File: config.mk
export PLATFORM = asap7
export DESIGN_NAME = addsub_seq
export DESIGN_NICKNAME = d
export VERILOG_FILES = /design/src/rtl/addsub_seq.sv
export SDC_FILE = /design/constraint.sdc
export NUM_CORES = 1
export LEC_CHECK = 0
export ABC_CLOCK_PERIOD_IN_PS = 770
export BUFFER_PORTS_ARGS = -buffer_cell BUFx2_ASAP7_75t_R
export CAP_MARGIN = 40
export CORE_AREA = 0.5 0.5 15.1 15.3
export CORNER = BC
export DETAILED_ROUTE_END_ITERATION = 7
export DIE_AREA = 0 0 15.6 15.8
export PLACE_DENSITY_LB_ADDON = 0.25
export REMOVE_ABC_BUFFERS = 1
export SLEW_MARGIN = 20
export SYNTH_ARGS = -nofsm -noshare
export SYNTH_HDL_FRONTEND = slang
export SYNTH_HIERARCHICAL = 1
export SYNTH_MINIMUM_KEEP_SIZE = 0
export SYNTH_SLANG_ARGS = --single-unit
File: constraint.sdc
# times in ps, capacitances in fF
create_clock -name clk -period 770 [get_ports clk]
set_input_delay 38.5 -clock clk [delete_from_list [all_inputs] [get_ports clk]]
set_output_delay 38.5 -clock clk [all_outputs]
set_load 5 [all_outputs]
File: src/rtl/addsub_seq.sv
// Multi-cycle add/subtract: N-bit operands are processed W bits per cycle, LSB slice first,
// with the inter-slice carry held in a register. Start/Busy/Done handshake; NZCV flags on completion.

module addsub_slice #(
    parameter int W = 8
) (
    input  logic [W-1:0] a,
    input  logic [W-1:0] b,
    input  logic         ci,
    output logic [W-1:0] s,
    output logic         co
);
    logic [W:0] sum;

    assign sum = {1'b0, a} + {1'b0, b} + {{W{1'b0}}, ci};
    assign s   = sum[W-1:0];
    assign co  = sum[W];
endmodule

module addsub_seq #(
    parameter int N = 32,
    parameter int W = 8
) (
    input  logic         clk,
    input  logic         rst_n,
    input  logic         Start,
    input  logic [N-1:0] A,
    input  logic [N-1:0] B,
    input  logic         Subtract,
    input  logic         UseCarry,
    input  logic         CarryIn,
    output logic         Busy,
    output logic         Done,
    output logic [N-1:0] Result,
    output logic         FlagN,
    output logic         FlagZ,
    output logic         FlagC,
    output logic         FlagV
);
    localparam int K  = N / W;
    localparam int KW = (K > 1) ? $clog2(K) : 1;

    generate
        if ((W < 1) || (W > N) || ((N % W) != 0)) begin : g_bad_params
            $error("addsub_seq: N must be a non-zero multiple of W with W <= N");
        end
    endgenerate

    typedef enum logic [1:0] {
        IDLE = 2'd0,
        RUN  = 2'd1,
        DONE = 2'd2
    } state_t;

    // Operands as latched on an accepted Start; B is stored already inverted for subtract.
    typedef struct packed {
        logic [N-1:0] a;
        logic [N-1:0] bx;
    } req_t;

    state_t         state, state_nxt;
    req_t           req;
    logic           carry;
    logic [KW-1:0]  k;
    logic [N-1:0]   acc, acc_nxt;
    logic [W-1:0]   a_k, b_k, s_k;
    logic           c_k;
    logic           accept, last;

    assign accept = Start && (state != RUN);
    assign last   = (k == KW'(K - 1));

    always_comb begin
        a_k = req.a[k*W +: W];
        b_k = req.bx[k*W +: W];
    end

    addsub_slice #(.W(W)) u_slice (
        .a  (a_k),
        .b  (b_k),
        .ci (carry),
        .s  (s_k),
        .co (c_k)
    );

    always_comb begin
        acc_nxt          = acc;
        acc_nxt[k*W +: W] = s_k;
    end

    always_ff @(posedge clk or negedge rst_n) begin
        if (!rst_n) state <= IDLE;
        else        state <= state_nxt;
    end

    always_comb begin
        state_nxt = state;
        case (state)
            IDLE:    if (accept) state_nxt = RUN;
            RUN:     if (last)   state_nxt = DONE;
            DONE:    state_nxt = accept ? RUN : IDLE;
            default: state_nxt = IDLE;
        endcase
    end

    always_comb begin
        Busy = (state == RUN);
        Done = (state == DONE);
    end

    // Result and flags are written on the final slice edge so they are valid during the Done cycle.
    always_ff @(posedge clk or negedge rst_n) begin
        if (!rst_n) begin
            req    <= '0;
            carry  <= 1'b0;
            k      <= '0;
            acc    <= '0;
            Result <= '0;
            FlagN  <= 1'b0;
            FlagZ  <= 1'b0;
            FlagC  <= 1'b0;
            FlagV  <= 1'b0;
        end else if (accept) begin
            req.a  <= A;
            req.bx <= B ^ {N{Subtract}};
            carry  <= UseCarry ? CarryIn : Subtract;
            k      <= '0;
            acc    <= '0;
        end else if (state == RUN) begin
            acc   <= acc_nxt;
            carry <= c_k;
            k     <= last ? '0 : k + 1'b1;
            if (last) begin
                Result <= acc_nxt;
                FlagN  <= acc_nxt[N-1];
                FlagZ  <= ~|acc_nxt;
                FlagC  <= c_k;
                FlagV  <= (req.a[N-1] == req.bx[N-1]) && (acc_nxt[N-1] != req.a[N-1]);
            end
        end
    end
endmodule
==> run_summary.xml, run 1 <==
<?xml version="1.0" encoding="UTF-8"?>
<metrics>
  <group name="status">
    <metric name="status" unit="">finished, final reports clean</metric>
  </group>
  <group name="setup_path">
    <metric name="path_cells" unit="">INVx2, OA211x2, AO21x1, FAx1, INVx3, FAx1, INVx1, MAJx2, MAJx2, XOR2x2, NOR2x1, AND3x1, AND5x1, AND5x1, AO32x1</metric>
    <metric name="r2r-start" unit="">k[1]$_DFFE_PN0P_</metric>
    <metric name="worstSetupPathType" unit="">reg -&gt; reg</metric>
    <metric name="slowest_delay" unit="ps">107</metric>
    <metric name="cp.required" unit="ps">816</metric>
    <metric name="worst-endpoint-arrival" unit="ps">547</metric>
    <metric name="cp_num_buf_inv" unit="">3</metric>
    <metric name="r2r-end" unit="">FlagZ$_DFFE_PN0P_</metric>
    <metric name="top_delay_family_on_crit_path" unit="">flip-flops</metric>
    <metric name="worst-r2r-cell-count" unit="">15</metric>
    <metric name="setup.worst_path.start_class" unit="">register</metric>
    <metric name="crit_path_end_kind" unit="">register</metric>
    <metric name="largest_fanout_on_the_critical_path" unit="">27</metric>
    <metric name="ff2ff_setup_slack" unit="ps">268</metric>
    <metric name="cpMaxStageDelayCell" unit="">DFFASRHQNx1_ASAP7_75t_R</metric>
  </group>
  <group name="min_path">
    <metric name="hold_path_end" unit="">req[55]$_DFFE_PN0P_</metric>
    <metric name="hold_depth" unit="">3</metric>
    <metric name="worst_hold_path_type" unit="">in -&gt; reg</metric>
    <metric name="worst_hold_startpoint" unit="">A[23]</metric>
  </group>
  <group name="floorplan">
    <metric name="fp.dieArea" unit="um2">246</metric>
    <metric name="floorplan.core_area" unit="um2">212</metric>
    <metric name="row_count" unit="">54</metric>
    <metric name="num_io_pins" unit="">108</metric>
    <metric name="die_x" unit="um">15.6</metric>
    <metric name="floorplan.initialDensity" unit="%">49.6</metric>
    <metric name="floorplan.die.height" unit="um">15.8</metric>
  </group>
  <group name="routing">
    <metric name="post_drt_via_cell_ratio" unit="">6.69</metric>
    <metric name="post_drt_wl_per_cell" unit="um">1.85</metric>
    <metric name="detailedRoute.firstIterationViolations" unit="">174</metric>
    <metric name="ant_nets" unit="">0</metric>
    <metric name="m3_wirelength" unit="um">1120</metric>
    <metric name="drc" unit="">0</metric>
    <metric name="dr_total_vias" unit="">7544</metric>
    <metric name="route.layer.m2.wl" unit="um">752</metric>
    <metric name="m4RoutedLength" unit="um">172</metric>
    <metric name="firstDrtPassIters" unit="">4</metric>
    <metric name="wirelength" unit="um">2080</metric>
  </group>
  <group name="cells_and_area">
    <metric name="multiInputGateArea" unit="um2">46.7</metric>
    <metric name="fill_cells" unit="">1182</metric>
    <metric name="layout.cells.most_common_list" unit="">BUFx2_ASAP7_75t_R, DFFASRHQNx1_ASAP7_75t_R, TIEHIx1_ASAP7_75t_R</metric>
    <metric name="drive_gt1_share" unit="%">35.1</metric>
    <metric name="num_antenna_cells" unit="">0</metric>
    <metric name="area.sequential" unit="um2">49.7</metric>
    <metric name="nNetsFinal" unit="">1081</metric>
    <metric name="mostFrequentLayoutCell" unit="">BUFx2_ASAP7_75t_R</metric>
    <metric name="flow.area_growth_from_synthesis" unit="%">22.1</metric>
    <metric name="design_area" unit="um2">128</metric>
  </group>
  <group name="synth">
    <metric name="synth_seq_cells" unit="">131</metric>
    <metric name="synth_flop_cell" unit="">DFFASRHQNx1_ASAP7_75t_R</metric>
    <metric name="synth-async-reset-ratio" unit="%">100</metric>
    <metric name="synth-compound-area-share" unit="%">22.3</metric>
    <metric name="post_synth_instance_area" unit="um2">105</metric>
    <metric name="ys.warnings.count" unit="">33</metric>
    <metric name="yosys.cell_types.count" unit="">34</metric>
    <metric name="synth-seq-area-share" unit="%">47.3</metric>
    <metric name="yosys.area_share.simple" unit="%">14.3</metric>
    <metric name="main_combinational_cell_family_by_area_after_synthesis" unit="">compound AO/OA/AOI/OAI gates</metric>
    <metric name="yosys.area_share.xor_xnor" unit="%">6.56</metric>
    <metric name="synth_cells" unit="">746</metric>
    <metric name="synth_fa_ha_area_share" unit="%">1.26</metric>
    <metric name="syn_area_per_cell" unit="um2">0.141</metric>
  </group>
  <group name="sta">
    <metric name="post-route-period-util" unit="%">65.1</metric>
    <metric name="slew_headroom" unit="%">50.2</metric>
    <metric name="worst_clock_skew" unit="ps">4.23</metric>
    <metric name="rsz0062_at_grt" unit="">no</metric>
    <metric name="tightestPinTransition" unit="ps">159</metric>
    <metric name="final.setup.worst_slack" unit="ps">268</metric>
    <metric name="final_period_minus_worst_setup_slack" unit="ps">502</metric>
    <metric name="finalSetupViolations" unit="">0</metric>
    <metric name="max_clock_freq" unit="MHz">1990</metric>
    <metric name="hold_viol_final" unit="">0</metric>
    <metric name="timing.setup.tns" unit="ps">0</metric>
    <metric name="timing.final.max_slew_violations" unit="">0</metric>
  </group>
  <group name="cts">
    <metric name="cts-root-buf" unit="">BUFx4_ASAP7_75t_R</metric>
    <metric name="post-cts-setup-buffers" unit="">0</metric>
    <metric name="cts_inserted_buffers" unit="">17</metric>
    <metric name="clk_transition_reported_paths" unit="ps">11</metric>
    <metric name="cts_num_sinks" unit="">131</metric>
    <metric name="number_of_buffers_on_the_longest_clock_path" unit="">2</metric>
    <metric name="cts_tree" unit="">done</metric>
    <metric name="htree_num_levels" unit="">4</metric>
    <metric name="clk-insertion-delay-late" unit="ps">62</metric>
  </group>
  <group name="global_routing">
    <metric name="grt_first_pass_wirelength" unit="um">3370</metric>
    <metric name="first_global_vias" unit="">7002</metric>
    <metric name="global_route.usage.total" unit="%">10.6</metric>
    <metric name="grt_start_max_net_pins" unit="">46</metric>
    <metric name="gr-total-overflow" unit="">0</metric>
  </group>
  <group name="placed_design">
    <metric name="numPortBuffers" unit="">107</metric>
    <metric name="post_place_setup_slack" unit="ps">277</metric>
    <metric name="detailedPlacementHpwl" unit="um">1470</metric>
    <metric name="gp_congestion" unit="">0.549</metric>
    <metric name="dpl_cell_area" unit="um2">120</metric>
  </group>
  <group name="power_and_ir_drop">
    <metric name="max-vdd-ir-drop" unit="mV">5.07</metric>
    <metric name="cellPowerDensity" unit="nW/um2">15100</metric>
    <metric name="power_leakage" unit="uW">0.0641</metric>
  </group>
  <group name="flow_run">
    <metric name="cap_viol_max_count" unit="">0</metric>
  </group>
</metrics>
timing repair:
item	in CTS	in global routing
hold buffers	42	6
hold endpoints to repair	59	6
resized for setup	0	0
metrics by stage:
stage	hold slack (ps)	power (uW)	cells	util, %
2_1_floorplan	21.6	1500	827	-
3_3_place_gp	39.7	1650	1045	55.9
3_5_place_dp	40.2	1670	1050	56.6
4_1_cts	0.0500	1930	1122	60.4
5_1_grt	0.0326	2000	1128	60.6
6_report	2.91	1930	1128	60.6
cell families (layout without fill, tap and decap cells):
family                   Yosys count  in the layout
flip-flops                       131            131
AND/OR/NAND/NOR                  168            168
other                              1            131
adder cells (fa/ha/maj)            9              9
buffers and inverters            161            305
AO/OA/AOI/OAI                    233            233
XOR/XNOR                          43             43
worst max path at each step:
stage,slack [ps],endpoint,startpoint,cells past startpoint
final,268,FlagZ$_DFFE_PN0P_,k[1]$_DFFE_PN0P_,15
after global routing,254,FlagZ$_DFFE_PN0P_,k[1]$_DFFE_PN0P_,15
after CTS,274,FlagZ$_DFFE_PN0P_,k[1]$_DFFE_PN0P_,15
after detailed placement,277,FlagZ$_DFFE_PN0P_,k[1]$_DFFE_PN0P_,15
after global placement,280,FlagZ$_DFFE_PN0P_,k[1]$_DFFE_PN0P_,15
after floorplan,218,FlagZ$_DFFE_PN0P_,k[0]$_DFFE_PN0P_,16
layout make-up:
type                    instances  share of cell area (%)
clock buffers                  27                    3.64
repair buffers                163                    10.2
multi-input cells             453                    36.4
well taps                     108                    2.46
flip-flops and latches        131                    38.7
tie cells                     131                    4.47
inverters                     112                    3.91
clock inverters                 3                   0.182
per-layer routing:
metal / share of wire, % / vias to the layer above / global-route usage [%]
M7: 0 / - / 0
M3: 54 / 448 / 22.6
M4: 8.3 / 69 / 2.72
M2: 36 / 4169 / 24.3
M5: 2.0 / 0 / 2.24
M1: - / 2858 / -
M6: 0 / 0 / 0
worst register-to-register path, delay by kind of cell (launching register included):
family | cells | stage delay [ps]
AND/OR/NAND/NOR | 4 | 91
XOR/XNOR | 1 | 27
adder cells (fa/ha/maj) | 4 | 92
flip-flops | 1 | 107
AO/OA/AOI/OAI | 3 | 95
buffers and inverters | 3 | 75
Yosys cell counts (3+ instances only):
master	n	area, um2
AND5x1_ASAP7_75t_R	3	0.350
XOR2x2_ASAP7_75t_R	41	6.58
BUFx3_ASAP7_75t_R	4	0.350
BUFx2_ASAP7_75t_R	44	3.21
AND3x1_ASAP7_75t_R	26	2.27
INVx1_ASAP7_75t_R	106	4.64
AO32x1_ASAP7_75t_R	32	3.73
OA211x2_ASAP7_75t_R	22	2.57
OAI21x1_ASAP7_75t_R	3	0.350
NOR2x1_ASAP7_75t_R	41	3.59
AND2x2_ASAP7_75t_R	23	2.01
INVx2_ASAP7_75t_R	4	0.233
MAJx2_ASAP7_75t_R	7	0.919
AO21x1_ASAP7_75t_R	110	9.62
NAND2x1_ASAP7_75t_R	60	5.25
DFFASRHQNx1_ASAP7_75t_R	131	49.7
AOI21x1_ASAP7_75t_R	3	0.350
AO22x1_ASAP7_75t_R	4	0.525
OA21x2_ASAP7_75t_R	56	5.72
OR3x1_ASAP7_75t_R	6	0.525
state kept, by name, summed over array words and instances, names as in the netlist:
name,cells
carry,1
FlagZ,1
acc,27
req,64
FlagC,1
FlagV,1
state,2
k,2
Result,32
power breakdown:
part | internal (uW) | total (uW) | switching, uW
Clock | 165 | 264 | 99.5
Sequential | 422 | 504 | 82.1
Combinational | 547 | 1170 | 620
Power figures use the tool's default switching activity.
==> run 2: changes to the inputs <==
Settings changed: ABC_AREA set to 1, ABC_CLOCK_PERIOD_IN_PS 770 to 490, CORE_AREA 0.5 0.5 15.1 15.3 to 0.5 0.5 15.9 16.1, DIE_AREA 0 0 15.6 15.8 to 0 0 16.4 16.6.
Clock period 770 ps to 490 ps, I/O delays scaled along.
==> run 2 against run 1 <==
Net effect: sequential power rose by 56%; fmax rose by 25%; register-to-register slack got worse by 180 ps; area after synthesis rose by 11%; final area rose by 13%; synthesized cell count rose by 9.7%; first-iteration DRC count fell by 13%; combinational power rose by 78%; highest routed layer unchanged.
==> run_summary.xml, run 2 <==
<?xml version="1.0" encoding="UTF-8"?>
<metrics>
  <group name="setup_path">
    <metric name="crit_path_frequent_cell" unit="">NAND2x1_ASAP7_75t_R</metric>
    <metric name="top_delay_family_on_crit_path" unit="">simple AND/OR/NAND/NOR gates</metric>
    <metric name="worst-endpoint-arrival" unit="ps">449</metric>
    <metric name="crit_path_end_kind" unit="">register</metric>
    <metric name="largest_fanout_on_the_critical_path" unit="">14</metric>
    <metric name="slowest_delay" unit="ps">59</metric>
    <metric name="cp_num_buf_inv" unit="">3</metric>
    <metric name="path_cells" unit="">INVx3, NAND2x2, OAI22x1, AO221x1, FAx1, INVx3, FAx1, INVx1, AO21x1, XOR2x2, NAND3x1, NAND2x1, NOR2x1, NAND2x1, NOR2x1, NAND2x1, OAI21x1</metric>
    <metric name="setup.worst_path.start_class" unit="">register</metric>
    <metric name="cpMaxStageDelayCell" unit="">DFFASRHQNx1_ASAP7_75t_R</metric>
    <metric name="worstSetupPathType" unit="">reg -&gt; reg</metric>
    <metric name="cp.required" unit="ps">537</metric>
  </group>
  <group name="global_routing">
    <metric name="global_route.usage.total" unit="%">10.8</metric>
    <metric name="grtUsagem4" unit="%">2.25</metric>
    <metric name="grt_start_max_net_pins" unit="">64</metric>
    <metric name="gr-total-overflow" unit="">0</metric>
    <metric name="grt_first_pass_wirelength" unit="um">3790</metric>
    <metric name="grtUsagem3" unit="%">23.2</metric>
    <metric name="top_usage_layer_grt" unit="">M2</metric>
    <metric name="groute.layer.m2.usage" unit="%">24.8</metric>
    <metric name="first_global_vias" unit="">7911</metric>
  </group>
  <group name="synth">
    <metric name="yosys.cell_types.count" unit="">32</metric>
    <metric name="yosys-top-cells-area" unit="">DFFASRHQNx1_ASAP7_75t_R, NOR2x1_ASAP7_75t_R, AO21x1_ASAP7_75t_R</metric>
    <metric name="synth-async-reset-ratio" unit="%">100</metric>
    <metric name="synth_seq_cells" unit="">135</metric>
    <metric name="synth-seq-area-share" unit="%">43.9</metric>
    <metric name="netlist_top_cells_count" unit="">DFFASRHQNx1_ASAP7_75t_R, NOR2x1_ASAP7_75t_R, INVx1_ASAP7_75t_R</metric>
    <metric name="ys.warnings.count" unit="">33</metric>
    <metric name="synth_flop_cell" unit="">DFFASRHQNx1_ASAP7_75t_R</metric>
    <metric name="synthDominantAreaCellType" unit="">DFFASRHQNx1_ASAP7_75t_R</metric>
    <metric name="synth.most_common_cell" unit="">DFFASRHQNx1_ASAP7_75t_R</metric>
    <metric name="yosys_top_cell_area_share" unit="%">43.9</metric>
    <metric name="syn_area_per_cell" unit="um2">0.143</metric>
    <metric name="synth_cells" unit="">818</metric>
    <metric name="post_synth_instance_area" unit="um2">117</metric>
  </group>
  <group name="placed_design">
    <metric name="post_place_setup_slack" unit="ps">93.1</metric>
    <metric name="gp_congestion" unit="">0.560</metric>
    <metric name="numPortBuffers" unit="">107</metric>
    <metric name="detailedPlacementHpwl" unit="um">1570</metric>
    <metric name="numPlacedInstances" unit="">1134</metric>
  </group>
  <group name="cts">
    <metric name="post-cts-setup-buffers" unit="">0</metric>
    <metric name="cts-root-buf" unit="">BUFx4_ASAP7_75t_R</metric>
    <metric name="number_of_buffers_on_the_longest_clock_path" unit="">2</metric>
    <metric name="cts_tree" unit="">done</metric>
    <metric name="clk-insertion-delay-late" unit="ps">62</metric>
    <metric name="clk_transition_reported_paths" unit="ps">13</metric>
    <metric name="cts_inserted_buffers" unit="">17</metric>
    <metric name="htree_num_levels" unit="">4</metric>
    <metric name="cts_num_sinks" unit="">135</metric>
  </group>
  <group name="sta">
    <metric name="timing.setup.tns" unit="ps">0</metric>
    <metric name="max_clock_freq" unit="MHz">2490</metric>
    <metric name="worst_clock_skew" unit="ps">4.28</metric>
    <metric name="hold_slack" unit="ps">2.40</metric>
    <metric name="final.setup.worst_slack" unit="ps">87.8</metric>
    <metric name="final_period_minus_worst_setup_slack" unit="ps">402</metric>
    <metric name="hold_viol_final" unit="">0</metric>
    <metric name="rsz0062_at_grt" unit="">no</metric>
    <metric name="post-route-period-util" unit="%">82.1</metric>
    <metric name="tightestPinTransition" unit="ps">155</metric>
    <metric name="slew_headroom" unit="%">51.7</metric>
    <metric name="timing.final.max_slew_violations" unit="">0</metric>
    <metric name="finalSetupViolations" unit="">0</metric>
  </group>
  <group name="power_and_ir_drop">
    <metric name="max-vdd-ir-drop" unit="mV">7.30</metric>
    <metric name="cellPowerDensity" unit="nW/um2">22800</metric>
    <metric name="power_leakage" unit="uW">0.0697</metric>
  </group>
  <group name="routing">
    <metric name="firstDrtPassIters" unit="">4</metric>
    <metric name="ant_nets" unit="">0</metric>
    <metric name="wirelength" unit="um">2340</metric>
    <metric name="detailedRoute.firstIterationViolations" unit="">152</metric>
    <metric name="post_drt_via_cell_ratio" unit="">6.41</metric>
    <metric name="dr_total_vias" unit="">8347</metric>
    <metric name="drc" unit="">0</metric>
    <metric name="post_drt_wl_per_cell" unit="um">1.79</metric>
  </group>
  <group name="cells_and_area">
    <metric name="nNetsFinal" unit="">1248</metric>
    <metric name="fill_cells" unit="">1235</metric>
    <metric name="largestRegisters" unit="">req (64), Result (32), acc (31)</metric>
    <metric name="mostFrequentLayoutCell" unit="">BUFx2_ASAP7_75t_R</metric>
    <metric name="max_flop_register" unit="">req</metric>
    <metric name="utilization" unit="%">61.4</metric>
    <metric name="stdcell_count" unit="">1302</metric>
    <metric name="flow.area_growth_from_synthesis" unit="%">24.3</metric>
    <metric name="drive_gt1_share" unit="%">29.7</metric>
    <metric name="multiInputGateArea" unit="um2">53.8</metric>
    <metric name="area.sequential" unit="um2">51.2</metric>
    <metric name="layout.cells.most_common_list" unit="">BUFx2_ASAP7_75t_R, DFFASRHQNx1_ASAP7_75t_R, TIEHIx1_ASAP7_75t_R</metric>
    <metric name="num_antenna_cells" unit="">0</metric>
    <metric name="largest_register_ffs" unit="">64</metric>
  </group>
  <group name="floorplan">
    <metric name="die_x" unit="um">16.4</metric>
    <metric name="row_count" unit="">57</metric>
    <metric name="floorplan.initialDensity" unit="%">49.4</metric>
    <metric name="floorplan.die.height" unit="um">16.6</metric>
    <metric name="floorplan.core_area" unit="um2">236</metric>
    <metric name="num_io_pins" unit="">108</metric>
    <metric name="fp.dieArea" unit="um2">272</metric>
  </group>
  <group name="flow_run">
    <metric name="cap_viol_max_count" unit="">0</metric>
  </group>
  <group name="status">
    <metric name="status" unit="">finished, final reports clean</metric>
  </group>
  <group name="min_path">
    <metric name="worst_hold_path_type" unit="">in -&gt; reg</metric>
  </group>
</metrics>
-- run 2: layout make-up --
cell class,count,share of cell area (%)
tie,135,4.08
clock buffer,22,2.98
timing repair buffer,260,13.5
sequential,135,35.3
multi-input combinational,495,37.2
tap,114,2.29
clock inverter,9,0.533
inverter,132,4.09
-- run 2: timing repair --
item	in CTS	in global routing
endpoints found under the hold margin	98	2
resized for setup	0	0
hold buffers	134	2
-- run 2: power breakdown --
group	internal (uW)	switching [uW]	total, uW
logic	821	1260	2080
registers	642	142	785
clock network	256	178	434
-- run 2: worst paths after layout --
check / from / to / slack (ps) / cells past startpoint
min in group asynchronous: rst_n / acc[15]$_DFFE_PN0P_ / 9 / 5
worst min-delay path: B[14] / req[14]$_DFFE_PN0P_ / 2 / 4
max in group asynchronous: rst_n / req[41]$_DFFE_PN0P_ / 420 / 5
worst max register to register: k[1]$_DFFE_PN0P_ / FlagZ$_DFFE_PN0P_ / 88 / 17
worst max-delay path: k[1]$_DFFE_PN0P_ / FlagZ$_DFFE_PN0P_ / 88 / 17
worst min register to register: FlagV$_DFFE_PN0P_ / FlagV$_DFFE_PN0P_ / 40 / 1
-- run 2: worst reg2reg max path: stages, from the launching register on --
cell and delay [ps]:
DFFASRHQNx1_ASAP7_75t_R 59, INVx3_ASAP7_75t_R 30, NAND2x2_ASAP7_75t_R 34, OAI22x1_ASAP7_75t_R 14, AO221x1_ASAP7_75t_R 29, FAx1_ASAP7_75t_R 38, INVx3_ASAP7_75t_R 12, FAx1_ASAP7_75t_R 25
INVx1_ASAP7_75t_R 20, AO21x1_ASAP7_75t_R 20, XOR2x2_ASAP7_75t_R 28, NAND3x1_ASAP7_75t_R 19, NAND2x1_ASAP7_75t_R 13, NOR2x1_ASAP7_75t_R 11, NAND2x1_ASAP7_75t_R 8, NOR2x1_ASAP7_75t_R 9
NAND2x1_ASAP7_75t_R 8, OAI21x1_ASAP7_75t_R 9
-- run 2: per-stage QoR --
| step | area (um2) | total power, uW |
|---|---|---|
| after floorplan | 117 | 2540 |
| after global placement | 129 | 2770 |
| after detailed placement | 130 | 2790 |
| after CTS | 145 | 3300 |
| after global routing | 145 | 3420 |
| final | 145 | 3300 |
-- run 2: per-layer routing --
layer / vias to the layer above / wire [um]
M4: 65 / 178
M5: 0 / 47
M1: 3216 / -
M6: 0 / 0
M3: 459 / 1270
M2: 4607 / 844
M7: - / 0
-- run 2: kinds of logic (layout without fill, tap and decap cells) --
group | count (synthesis) | in the layout | synth area share [%]
adder cells (fa/ha/maj) | 2 | 2 | 0.350
AO/OA/AOI/OAI | 226 | 226 | 20.9
AND/OR/NAND/NOR | 220 | 220 | 18.4
flip-flops | 135 | 135 | 43.9
other | 1 | 135 | 0.0375
XOR/XNOR | 47 | 47 | 6.53
buffers and inverters | 187 | 423 | 9.94
